<file path="config.mk">
export PLATFORM = ihp-sg13g2
export DESIGN_NAME = pc_fetch_unit_flat
export DESIGN_NICKNAME = d
export VERILOG_FILES = /design/src/rtl/pc_fetch_unit_if.sv /design/src/rtl/pc_fetch_unit.sv /design/src/flat_wrapper.sv
export SDC_FILE = /design/constraint.sdc
export NUM_CORES = 1
export LEC_CHECK = 0
export BUFFER_PORTS_ARGS = -buffer_cell sg13g2_buf_2
export CORE_MARGIN = 20
export CORE_UTILIZATION = 45
export DETAILED_ROUTE_END_ITERATION = 10
export PLACE_DENSITY = 0.73
export SYNTH_ARGS = -nofsm -noshare
export SYNTH_HDL_FRONTEND = slang
export SYNTH_SLANG_ARGS = --single-unit
</file>
<file path="constraint.sdc">
create_clock -name clk -period 3 [get_ports clk]
set_input_delay 0.3 -clock clk [delete_from_list [all_inputs] [get_ports clk]]
set_output_delay 0.3 -clock clk [all_outputs]
set_load 0.05 [all_outputs]
</file>
<file path="src/rtl/pc_fetch_unit_if.sv">
// rtl/pc_fetch_unit_if.sv - instruction-memory req/ack port between fetch unit and memory
interface pc_fetch_unit_if #(
  parameter int XLEN = 32
);
  logic            imem_req;
  logic [XLEN-1:0] imem_addr;
  logic            imem_ack;
  logic [31:0]     imem_rdata;

  modport master (output imem_req, output imem_addr, input imem_ack, input imem_rdata);
  modport slave  (input imem_req, input imem_addr, output imem_ack, output imem_rdata);
endinterface

</file>
<file path="src/rtl/pc_fetch_unit.sv">
// rtl/pc_fetch_unit.sv - PC register, next-PC mux and req/ack instruction fetch; FETCH_TIMEOUT_EN adds an ack timeout
module pc_fetch_unit #(
  parameter int              XLEN        = 32,
  parameter logic [XLEN-1:0] RESET_PC    = '0,
  parameter int              TIMEOUT_CYC = 16
) (
  input  logic              clk,
  input  logic              rst,
  input  logic              enPC,
  input  logic              PCsel1,
  input  logic              PCsel0,
  input  logic [XLEN-1:0]   imm,
  input  logic [XLEN-1:0]   alu_result,
  pc_fetch_unit_if.master   imem,
  output logic [XLEN-1:0]   pc,
  output logic [XLEN-1:0]   pc_plus4,
  output logic [31:0]       instr,
  output logic [6:0]        opcode,
  output logic [2:0]        lorbtype,
  output logic [3:0]        alu_action,
  output logic [4:0]        rs1,
  output logic [4:0]        rs2,
  output logic [4:0]        rd,
  output logic              instr_valid,
  output logic              fetch_err
);

  typedef enum logic [1:0] {IDLE, FETCH, HOLD} state_t;

  state_t          state;
  logic            req_q;
  logic [XLEN-1:0] next_pc;
  logic            misaligned;

`ifdef FETCH_TIMEOUT_EN
  localparam int CW = $clog2(TIMEOUT_CYC + 1);
  logic [CW-1:0] wait_cnt;
`else
  logic [31:0] unused_timeout;
  assign unused_timeout = TIMEOUT_CYC;
`endif

  assign pc_plus4 = pc + XLEN'(4);

  always_comb begin
    next_pc = RESET_PC;
    case ({PCsel1, PCsel0})
      2'b00:   next_pc = pc_plus4;
      2'b01:   next_pc = pc + imm;
      2'b10:   next_pc = alu_result & ~XLEN'(1);
      default: next_pc = RESET_PC;
    endcase
  end

  assign misaligned = |next_pc[1:0];

  always_ff @(posedge clk) begin
    if (rst) begin
      pc          <= RESET_PC;
      instr       <= '0;
      instr_valid <= 1'b0;
      req_q       <= 1'b0;
      fetch_err   <= 1'b0;
      state       <= IDLE;
`ifdef FETCH_TIMEOUT_EN
      wait_cnt    <= '0;
`endif
    end else if (enPC) begin
      // A new PC always wins, even over an ack arriving in the same cycle.
      pc          <= next_pc;
      instr       <= '0;
      instr_valid <= 1'b0;
      if (misaligned || fetch_err) begin
        if (misaligned) fetch_err <= 1'b1;
        state <= IDLE;
        req_q <= 1'b0;
      end else begin
        state <= FETCH;
        req_q <= 1'b1;
`ifdef FETCH_TIMEOUT_EN
        wait_cnt <= '0;
`endif
      end
    end else begin
      case (state)
        FETCH: begin
          if (imem.imem_ack) begin
            instr       <= imem.imem_rdata;
            instr_valid <= 1'b1;
            req_q       <= 1'b0;
            state       <= HOLD;
          end
`ifdef FETCH_TIMEOUT_EN
          else if (wait_cnt == CW'(TIMEOUT_CYC - 1)) begin
            fetch_err <= 1'b1;
            req_q     <= 1'b0;
            state     <= IDLE;
          end else begin
            wait_cnt <= wait_cnt + CW'(1);
          end
`endif
        end
        default: ;
      endcase
    end
  end

  assign imem.imem_req  = req_q;
  assign imem.imem_addr = pc;

  assign opcode     = instr[6:0];
  assign lorbtype   = instr[14:12];
  assign alu_action = {instr[30], instr[14:12]};
  assign rs1        = instr[19:15];
  assign rs2        = instr[24:20];
  assign rd         = instr[11:7];

endmodule
</file>
<file path="src/flat_wrapper.sv">
// flat-port wrapper written by rule: the top's interface ports become plain ports
module pc_fetch_unit_flat 
#(
  parameter int              XLEN        = 32,
  parameter logic [XLEN-1:0] RESET_PC    = '0,
  parameter int              TIMEOUT_CYC = 16
)
  (clk, rst, enPC, PCsel1, PCsel0, imm, alu_result, pc, pc_plus4, instr, opcode, lorbtype, alu_action, rs1, rs2, rd, instr_valid, fetch_err, imem_imem_req, imem_imem_addr, imem_imem_ack, imem_imem_rdata);
  pc_fetch_unit_if #(.XLEN(XLEN)) imem_i ();
  input  logic clk;
  input  logic rst;
  input  logic enPC;
  input  logic PCsel1;
  input  logic PCsel0;
  input  logic [XLEN-1:0] imm;
  input  logic [XLEN-1:0] alu_result;
  output logic [XLEN-1:0] pc;
  output logic [XLEN-1:0] pc_plus4;
  output logic [31:0] instr;
  output logic [6:0] opcode;
  output logic [2:0] lorbtype;
  output logic [3:0] alu_action;
  output logic [4:0] rs1;
  output logic [4:0] rs2;
  output logic [4:0] rd;
  output logic instr_valid;
  output logic fetch_err;
  output wire logic [$bits(imem_i.imem_req)-1:0] imem_imem_req;
  output wire logic [$bits(imem_i.imem_addr)-1:0] imem_imem_addr;
  input wire logic [$bits(imem_i.imem_ack)-1:0] imem_imem_ack;
  input wire logic [$bits(imem_i.imem_rdata)-1:0] imem_imem_rdata;
  assign imem_imem_req = imem_i.imem_req;
  assign imem_imem_addr = imem_i.imem_addr;
  assign imem_i.imem_ack = imem_imem_ack;
  assign imem_i.imem_rdata = imem_imem_rdata;
  pc_fetch_unit #(.XLEN(XLEN), .RESET_PC(RESET_PC), .TIMEOUT_CYC(TIMEOUT_CYC)) u_core (.clk(clk), .rst(rst), .enPC(enPC), .PCsel1(PCsel1), .PCsel0(PCsel0), .imm(imm), .alu_result(alu_result), .imem(imem_i), .pc(pc), .pc_plus4(pc_plus4), .instr(instr), .opcode(opcode), .lorbtype(lorbtype), .alu_action(alu_action), .rs1(rs1), .rs2(rs2), .rd(rd), .instr_valid(instr_valid), .fetch_err(fetch_err));
endmodule
</file>
==> impl_metrics.json, run 1 <==
{
  "fill_cells": 1375,
  "crit_chain": "and4_2 -> nand4_1 -> nor3_2 -> and3_1 -> nand4_1 -> nor3_1 -> nand4_1 -> xnor2_1 -> buf_2",
  "clock.fmax_mhz": 354.7,
  "rr_startpoint": "u_core.imem.imem_addr[3]$_SDFFE_PP0P_",
  "synth_warnings": 1,
  "cts_root_buf": "buf_8",
  "max_stage_delay_ns": 0.30,
  "fin_tns_setup_ns": 0,
  "grt_max_degree": 17,
  "holdPathStages": 3,
  "grt_usage_pct": 10.12,
  "cp-end-kind": "output pin",
  "cts_tree": "done",
  "floorplan.die.height_um": 197.0,
  "synth_comb_area_leader": "simple AND/OR/NAND/NOR gates",
  "period_share_pct": 93.97,
  "synth_mux_area_share_pct": 3.945,
  "grt_pass1_wl_um": 45090,
  "vias": 6377,
  "num_tap_cells": 0,
  "intPower_mw": 2.278,
  "path_delay_family": "simple AND/OR/NAND/NOR gates",
  "postCtsHoldBufs": 0,
  "wirelength_um": 30130,
  "final_nets": 1248,
  "dp_cells": 1127,
  "num_io_pins": 262,
  "rsz0062_at_grt": "false",
  "violations": "max-fanout violations",
  "outcome": "finished with violations",
  "synth-seq-cells": 68,
  "synth.avg_cell_area_um2": 12.91,
  "area_growth_pct": 25.37,
  "cts_buffers": 17,
  "totalPowerFinal_mw": 3.025,
  "synth_xor_area_share_pct": 8.904,
  "crit_slowest_cell": "nand4_1",
  "drc": 0,
  "power_switching_mw": 0.7459,
  "route.metal4.wl_um": 456,
  "grt_pass1_vias": 6462,
  "p_leak_nw": 680.7,
  "drt_iter0_markers": 276,
  "holdCritPathClass": "input port to flop",
  "cts_setup_buffers": 0,
  "cts_resized": 0,
  "antenna_cells": 0,
  "cpMostUsedCell": "nand4_1",
  "start_util_pct": 46.86,
  "hpwlAfterDp_um": 25450,
  "pwr-share-seq_pct": 42.7,
  "die_w_um": 197.0,
  "die_area_um2": 38790,
  "wl_per_cell_um": 26.07,
  "yosysUniqueCellTypes": 36,
  "core-area_um2": 23660,
  "p_clk_share_pct": 38.0,
  "drv_fanout": 1,
  "cp.required_ns": 2.70,
  "hold_viol": 0,
  "critPathMaxFanout": 4,
  "hold_start": "imem_imem_rdata[23]",
  "grt.overflow.total": 0,
  "maxCapViolCount": 0,
  "antenna_found_initial": 0,
  "portBuffers": 260,
  "dr.pass1.iters": 4,
  "critPathKind": "flop to output pin",
  "r2r_setup_slack_ns": 0.43,
  "wl_metal2_um": 15050,
  "cts_buffer_depth": 2,
  "hold_end": "u_core.instr[23]$_SDFFE_PP0P_",
  "swShare_pct": 24.66,
  "synthSimpleGateAreaFrac_pct": 25.49,
  "clk_latency_ns": 0.29,
  "h-tree-depth": 4,
  "p_comb_share_pct": 19.3,
  "vdd.ir_drop.worst_mv": 3.260,
  "cts.sinks": 68,
  "syn-cell-area_um2": 11090,
  "rows": 40,
  "gp_congestion": 0.6601,
  "slew_headroom_pct": 86.70,
  "finalClockSkew_ns": 0.006102,
  "r2r-end": "u_core.imem.imem_addr[30]$_SDFFE_PP0P_",
  "cts.clk_slew.worst_paths_ns": 0.03,
  "drive_above_1_share_pct": 25.00,
  "metal3_length_um": 14620,
  "worst_pin_slew_ns": 0.3335,
  "arrival_ns": 2.52,
  "crit_path_start_kind": "flop",
  "setup_viol": 0,
  "slew_violations": 0,
  "synth_cells": 859,
  "p_per_area_nw_per_um2": 217.6,
  "fin_crit_ns": 2.819,
  "rr_worst_depth": 12,
  "synth-compound-area-share_pct": 17.52,
  "cp_num_buf_inv": 1,
  "viasPerCell": 5.516,
  "postRouteAntennaNets": 0,
  "instances_no_fill": 1156,
  "yosysSeqAreaShare_pct": 30.05
}
[cell families after synthesis]
| group | Yosys count |
|---|---|
| compound gates | 195 |
| simple gates | 339 |
| flops | 68 |
| other cells | 1 |
| buf+inv | 164 |
| xor+xnor | 68 |
| mux | 24 |
[state kept, by name (all words and copies together), names as in the netlist]
name / count
u_core.imem.imem_addr: 32
u_core.instr: 32
u_core.state: 2
u_core.fetch_err: 1
u_core.instr_valid: 1
[placed cells by master, fill, tap and decap left out, types with 2 or more instances in the layout]
cell type	n
o21ai_1	52
inv_2	2
mux2_1	23
nand2_1	125
a21o_1	13
buf_16	16
tiehi	68
buf_1	73
nand2b_1	16
or2_2	3
nor3_2	2
nor3_1	31
inv_1	42
and3_1	4
buf_2	260
nand3_1	16
nor2b_1	4
a21oi_1	88
xnor2_1	47
nand4_1	7
dfrbpq_1	68
nor2_1	75
xor2_1	21
and2_1	22
and4_1	3
a22oi_1	28
or2_1	16
a221oi_1	14
nor4_1	10
[worst reg2reg max path, delay by kind of cell, from the launching register on]
kind / cells / stage delay (ns)
compound gates: 2 / 0.23
xor+xnor: 1 / 0.16
flops: 1 / 0.20
mux: 1 / 0.14
simple gates: 8 / 1.72
[power groups by stage]
| stage | clock network, mW | logic [mW] | registers, mW |
|---|---|---|---|
| 2_1_floorplan | 0 | 0.387 | 1.35 |
| 3_3_place_gp | 0 | 0.573 | 1.30 |
| 3_5_place_dp | 0 | 0.581 | 1.30 |
| 4_1_cts | 1.17 | 0.583 | 1.29 |
| 5_1_grt | 1.21 | 0.631 | 1.29 |
| 6_report | 1.15 | 0.584 | 1.29 |
[routing by layer]
layer   track usage (%)  share of wire [%]  vias up
Metal5                0                  0        -
Metal4                0                1.5        0
Metal3            17.53                 49       99
Metal2            23.58                 50     2888
Metal1                -                  -     3390
[final cells by class]
cell class | count | area [um2] | share of cell area (%)
clock inverter | 12 | 65.32 | 0.4700
timing repair buffer | 333 | 2889 | 20.78
inverter | 32 | 177.8 | 1.279
sequential | 68 | 3331 | 23.97
clock buffer | 17 | 749.3 | 5.392
tie | 68 | 493.5 | 3.551
multi-input combinational | 626 | 6193 | 44.56
[worst max-delay path by stage]
stage                                                     start                                     end  slack [ns]  cells after the start
final                     u_core.imem.imem_addr[3]$_SDFFE_PP0P_                            pc_plus4[26]        0.18                      9
after global placement    u_core.imem.imem_addr[3]$_SDFFE_PP0P_                            pc_plus4[26]        0.46                      9
after detailed placement  u_core.imem.imem_addr[3]$_SDFFE_PP0P_  u_core.imem.imem_addr[30]$_SDFFE_PP0P_        0.43                     12
after floorplan           u_core.imem.imem_addr[5]$_SDFFE_PP0P_  u_core.imem.imem_addr[30]$_SDFFE_PP0P_        0.33                     15
after global routing      u_core.imem.imem_addr[3]$_SDFFE_PP0P_                            pc_plus4[26]       0.002                      9
after CTS                 u_core.imem.imem_addr[3]$_SDFFE_PP0P_                            pc_plus4[26]        0.15                      9
[through the flow]
stage / setup WS [ns] / util (%) / hold slack, ns / area, um2
after global placement: 0.4648 / 55.30 / 0.2799 / 13080
after CTS: 0.1518 / 58.74 / 0.1452 / 13900
after detailed placement: 0.4299 / 55.30 / 0.2841 / 13080
after floorplan: 0.3310 / - / 0.2855 / 11570
after global routing: 0.002251 / 58.74 / 0.1459 / 13900
final: 0.1809 / 58.74 / 0.1789 / 13900
[cells in the mapped netlist]
cell      count  area (um2)
nand2_1     125       907.2
buf_1       102       740.3
a21oi_1      88       798.3
nor2_1       75       544.3
dfrbpq_1     68        3331
o21ai_1      52       471.7
xnor2_1      47       682.2
nor3_1       31       281.2
inv_1        30       163.3
a22oi_1      28       303.8
buf_8        24       566.1
mux2_1       23       417.3
and2_1       22       199.6
xor2_1       21       304.8
nand2b_1     16       145.2
nand3_1      16       145.2
or2_1        16       145.2
a221oi_1     14       203.2
a21o_1       13       165.1
nor4_1       10       108.9
nand4_1       7       76.20
and3_1        4       50.80
nor2b_1       4       36.29
and4_1        3       43.55
buf_2         3       27.22
buf_4         3       43.55
or2_2         3       32.66
inv_2         2       14.52
nor3_2        2       32.66
and4_2        1       16.33
mux2_2        1       19.96
nor2_2        1       10.89
nor4_2        1       21.77
or3_1         1       12.70
or3_2         1       14.52
tiehi         1       7.258
No activity file was read; power rests on OpenSTA's default activity.
==> inputs of run 2 (changes only) <==
--- a/config.mk
+++ b/config.mk
@@ -10,6 +10,7 @@
 export CORE_UTILIZATION = 45
 export DETAILED_ROUTE_END_ITERATION = 10
 export PLACE_DENSITY = 0.73
+export SETUP_SLACK_MARGIN = 0.5
 export SYNTH_ARGS = -nofsm -noshare
 export SYNTH_HDL_FRONTEND = slang
 export SYNTH_SLANG_ARGS = --single-unit
==> impl_metrics.json, run 2 (synthesized netlist as in run 1, its figures left out) <==
{
  "rows": 40,
  "pwr-share-seq_pct": 42.3,
  "rr_worst_depth": 13,
  "cts.clk_slew.worst_paths_ns": 0.03,
  "wl_per_cell_um": 26.22,
  "slew_headroom_pct": 88.54,
  "postCtsHoldBufs": 0,
  "final_area_um2": 14110,
  "critPathMaxFanout": 8,
  "holdCritPathClass": "input port to flop",
  "totalPowerFinal_mw": 3.051,
  "cpMostUsedCell": "nand4_1",
  "p_comb_share_pct": 19.3,
  "p_per_area_nw_per_um2": 216.3,
  "fill_cells": 1352,
  "cts.sinks": 68,
  "intPower_mw": 2.293,
  "cts_tree": "done",
  "die_area_um2": 38790,
  "pre_cts_slack_ns": 0.4773,
  "cp-end-kind": "output pin",
  "start_util_pct": 46.86,
  "grt_use_metal3_pct": 17.00,
  "crit_path_start_kind": "flop",
  "path_delay_family": "simple AND/OR/NAND/NOR gates",
  "drive_above_1_share_pct": 25.81,
  "antenna_cells": 0,
  "gp_congestion": 0.6423,
  "path_depth": 10,
  "p_leak_nw": 676.2,
  "area_growth_pct": 27.23,
  "viasPerCell": 5.581,
  "final_common_cell": "buf_2",
  "drc": 0,
  "hold_viol": 0,
  "cts_buffers": 17,
  "vdd.ir_drop.worst_mv": 4.518,
  "arrival_ns": 2.08,
  "critPathKind": "flop to output pin",
  "num_tap_cells": 0,
  "top_usage_layer": "Metal2",
  "violations": "max-fanout violations",
  "dp_cells": 1124,
  "die_w_um": 197.0,
  "grt.overflow.total": 0,
  "drv_fanout": 1,
  "instances_no_fill": 1170,
  "worst_hold_slack_ns": 0.1774,
  "outcome": "finished with violations",
  "crit_chain": "nand4_1 -> or2_2 -> nor4_2 -> nand4_1 -> buf_4 -> nor3_2 -> nand4_1 -> nor2_1 -> xor2_1 -> buf_4",
  "core-area_um2": 23660,
  "slew_violations": 0,
  "metal2_usage_pct": 24.71,
  "drt_iter0_markers": 285,
  "postRouteAntennaNets": 0,
  "cts_buffer_depth": 2,
  "r2r_setup_slack_ns": 0.69,
  "cts_root_buf": "buf_8",
  "fin_tns_setup_ns": 0,
  "h-tree-depth": 4,
  "grt_util_metal4_pct": 0,
  "swShare_pct": 24.82,
  "worst_slack_ns": 0.6151,
  "hpwlAfterDp_um": 25500,
  "grt_pass1_wl_um": 45340,
  "rsz0062_at_grt": "true",
  "mostFrequentLayoutCells": "buf_2, nand2_1, a21oi_1, buf_1, nor2_1",
  "crit_slowest_cell": "dfrbpq_2",
  "setup_viol": 0,
  "cp_num_buf_inv": 2,
  "worst_pin_slew_ns": 0.2873,
  "p_clk_share_pct": 38.4,
  "grt_usage_pct": 10.22,
  "holdPathStages": 3,
  "final_core_util_pct": 59.62,
  "cp.required_ns": 2.70,
  "grt_max_degree": 17,
  "grt_pass1_vias": 6356,
  "finalClockSkew_ns": 0.01052,
  "portBuffers": 260,
  "max_stage_delay_ns": 0.24,
  "clk_latency_ns": 0.30,
  "antenna_found_initial": 0,
  "place_area_um2": 13070,
  "floorplan.die.height_um": 197.0,
  "num_io_pins": 262,
  "dr.pass1.iters": 4,
  "clock.fmax_mhz": 419.3,
  "wirelength_um": 30680,
  "maxCapViolCount": 0,
  "final_nets": 1259,
  "fin_crit_ns": 2.385,
  "vias": 6530,
  "power_switching_mw": 0.7572,
  "period_share_pct": 79.50
}
-- run 2: worst register-to-register path, stage by stage (launching register included) --
cell and delay [ns]:
dfrbpq_1 0.18, buf_1 0.17, xnor2_1 0.12, nor4_2 0.21, and4_1 0.18, o21ai_1 0.09, and4_1 0.17, nor3_1 0.25
nor4_2 0.12, or3_2 0.22, a21oi_1 0.12, mux2_1 0.18, o21ai_1 0.09, a21oi_1 0.07
-- run 2: what timing repair did --
action,4_1_cts,5_1_grt
setup endpoints to repair,6,8
setup buffers,5,9
cloned,0,0
gates resized for setup,2,10
hold endpoints to repair,0,0
pin swaps,5,9
-- run 2: final timing paths --
check                                            to                                   start
min                    u_core.instr[2]$_SDFFE_PP0P_                      imem_imem_rdata[2]
max                                    pc_plus4[31]  u_core.imem.imem_addr[10]$_SDFFE_PP0P_
max reg2reg  u_core.imem.imem_addr[29]$_SDFFE_PP0P_  u_core.imem.imem_addr[12]$_SDFFE_PP0P_
min reg2reg         u_core.instr_valid$_SDFFE_PP0P_         u_core.instr_valid$_SDFFE_PP0P_
-- run 2: layout make-up --
cell class / count / area (um2) / share of cell area, %
clock inverter: 12 / 65.32 / 0.4631
inverter: 32 / 177.8 / 1.261
multi-input combinational: 626 / 6240 / 44.24
sequential: 68 / 3340 / 23.68
timing repair buffer: 344 / 3017 / 21.39
tie: 68 / 493.5 / 3.499
clock buffer: 20 / 771.1 / 5.467
-- run 2: metal layers --
layer,wire (um),vias to the layer above
Metal2,15620,2976
Metal1,-,3417
Metal5,11,-
Metal3,14230,133
Metal4,814,4
-- run 2: power groups by stage --
stage	clock, mW	combinational, mW	sequential, mW
after floorplan	0	0.387	1.35
after global placement	0	0.574	1.30
after detailed placement	0	0.579	1.30
after CTS	1.18	0.582	1.29
after global routing	1.22	0.634	1.29
final	1.17	0.589	1.29
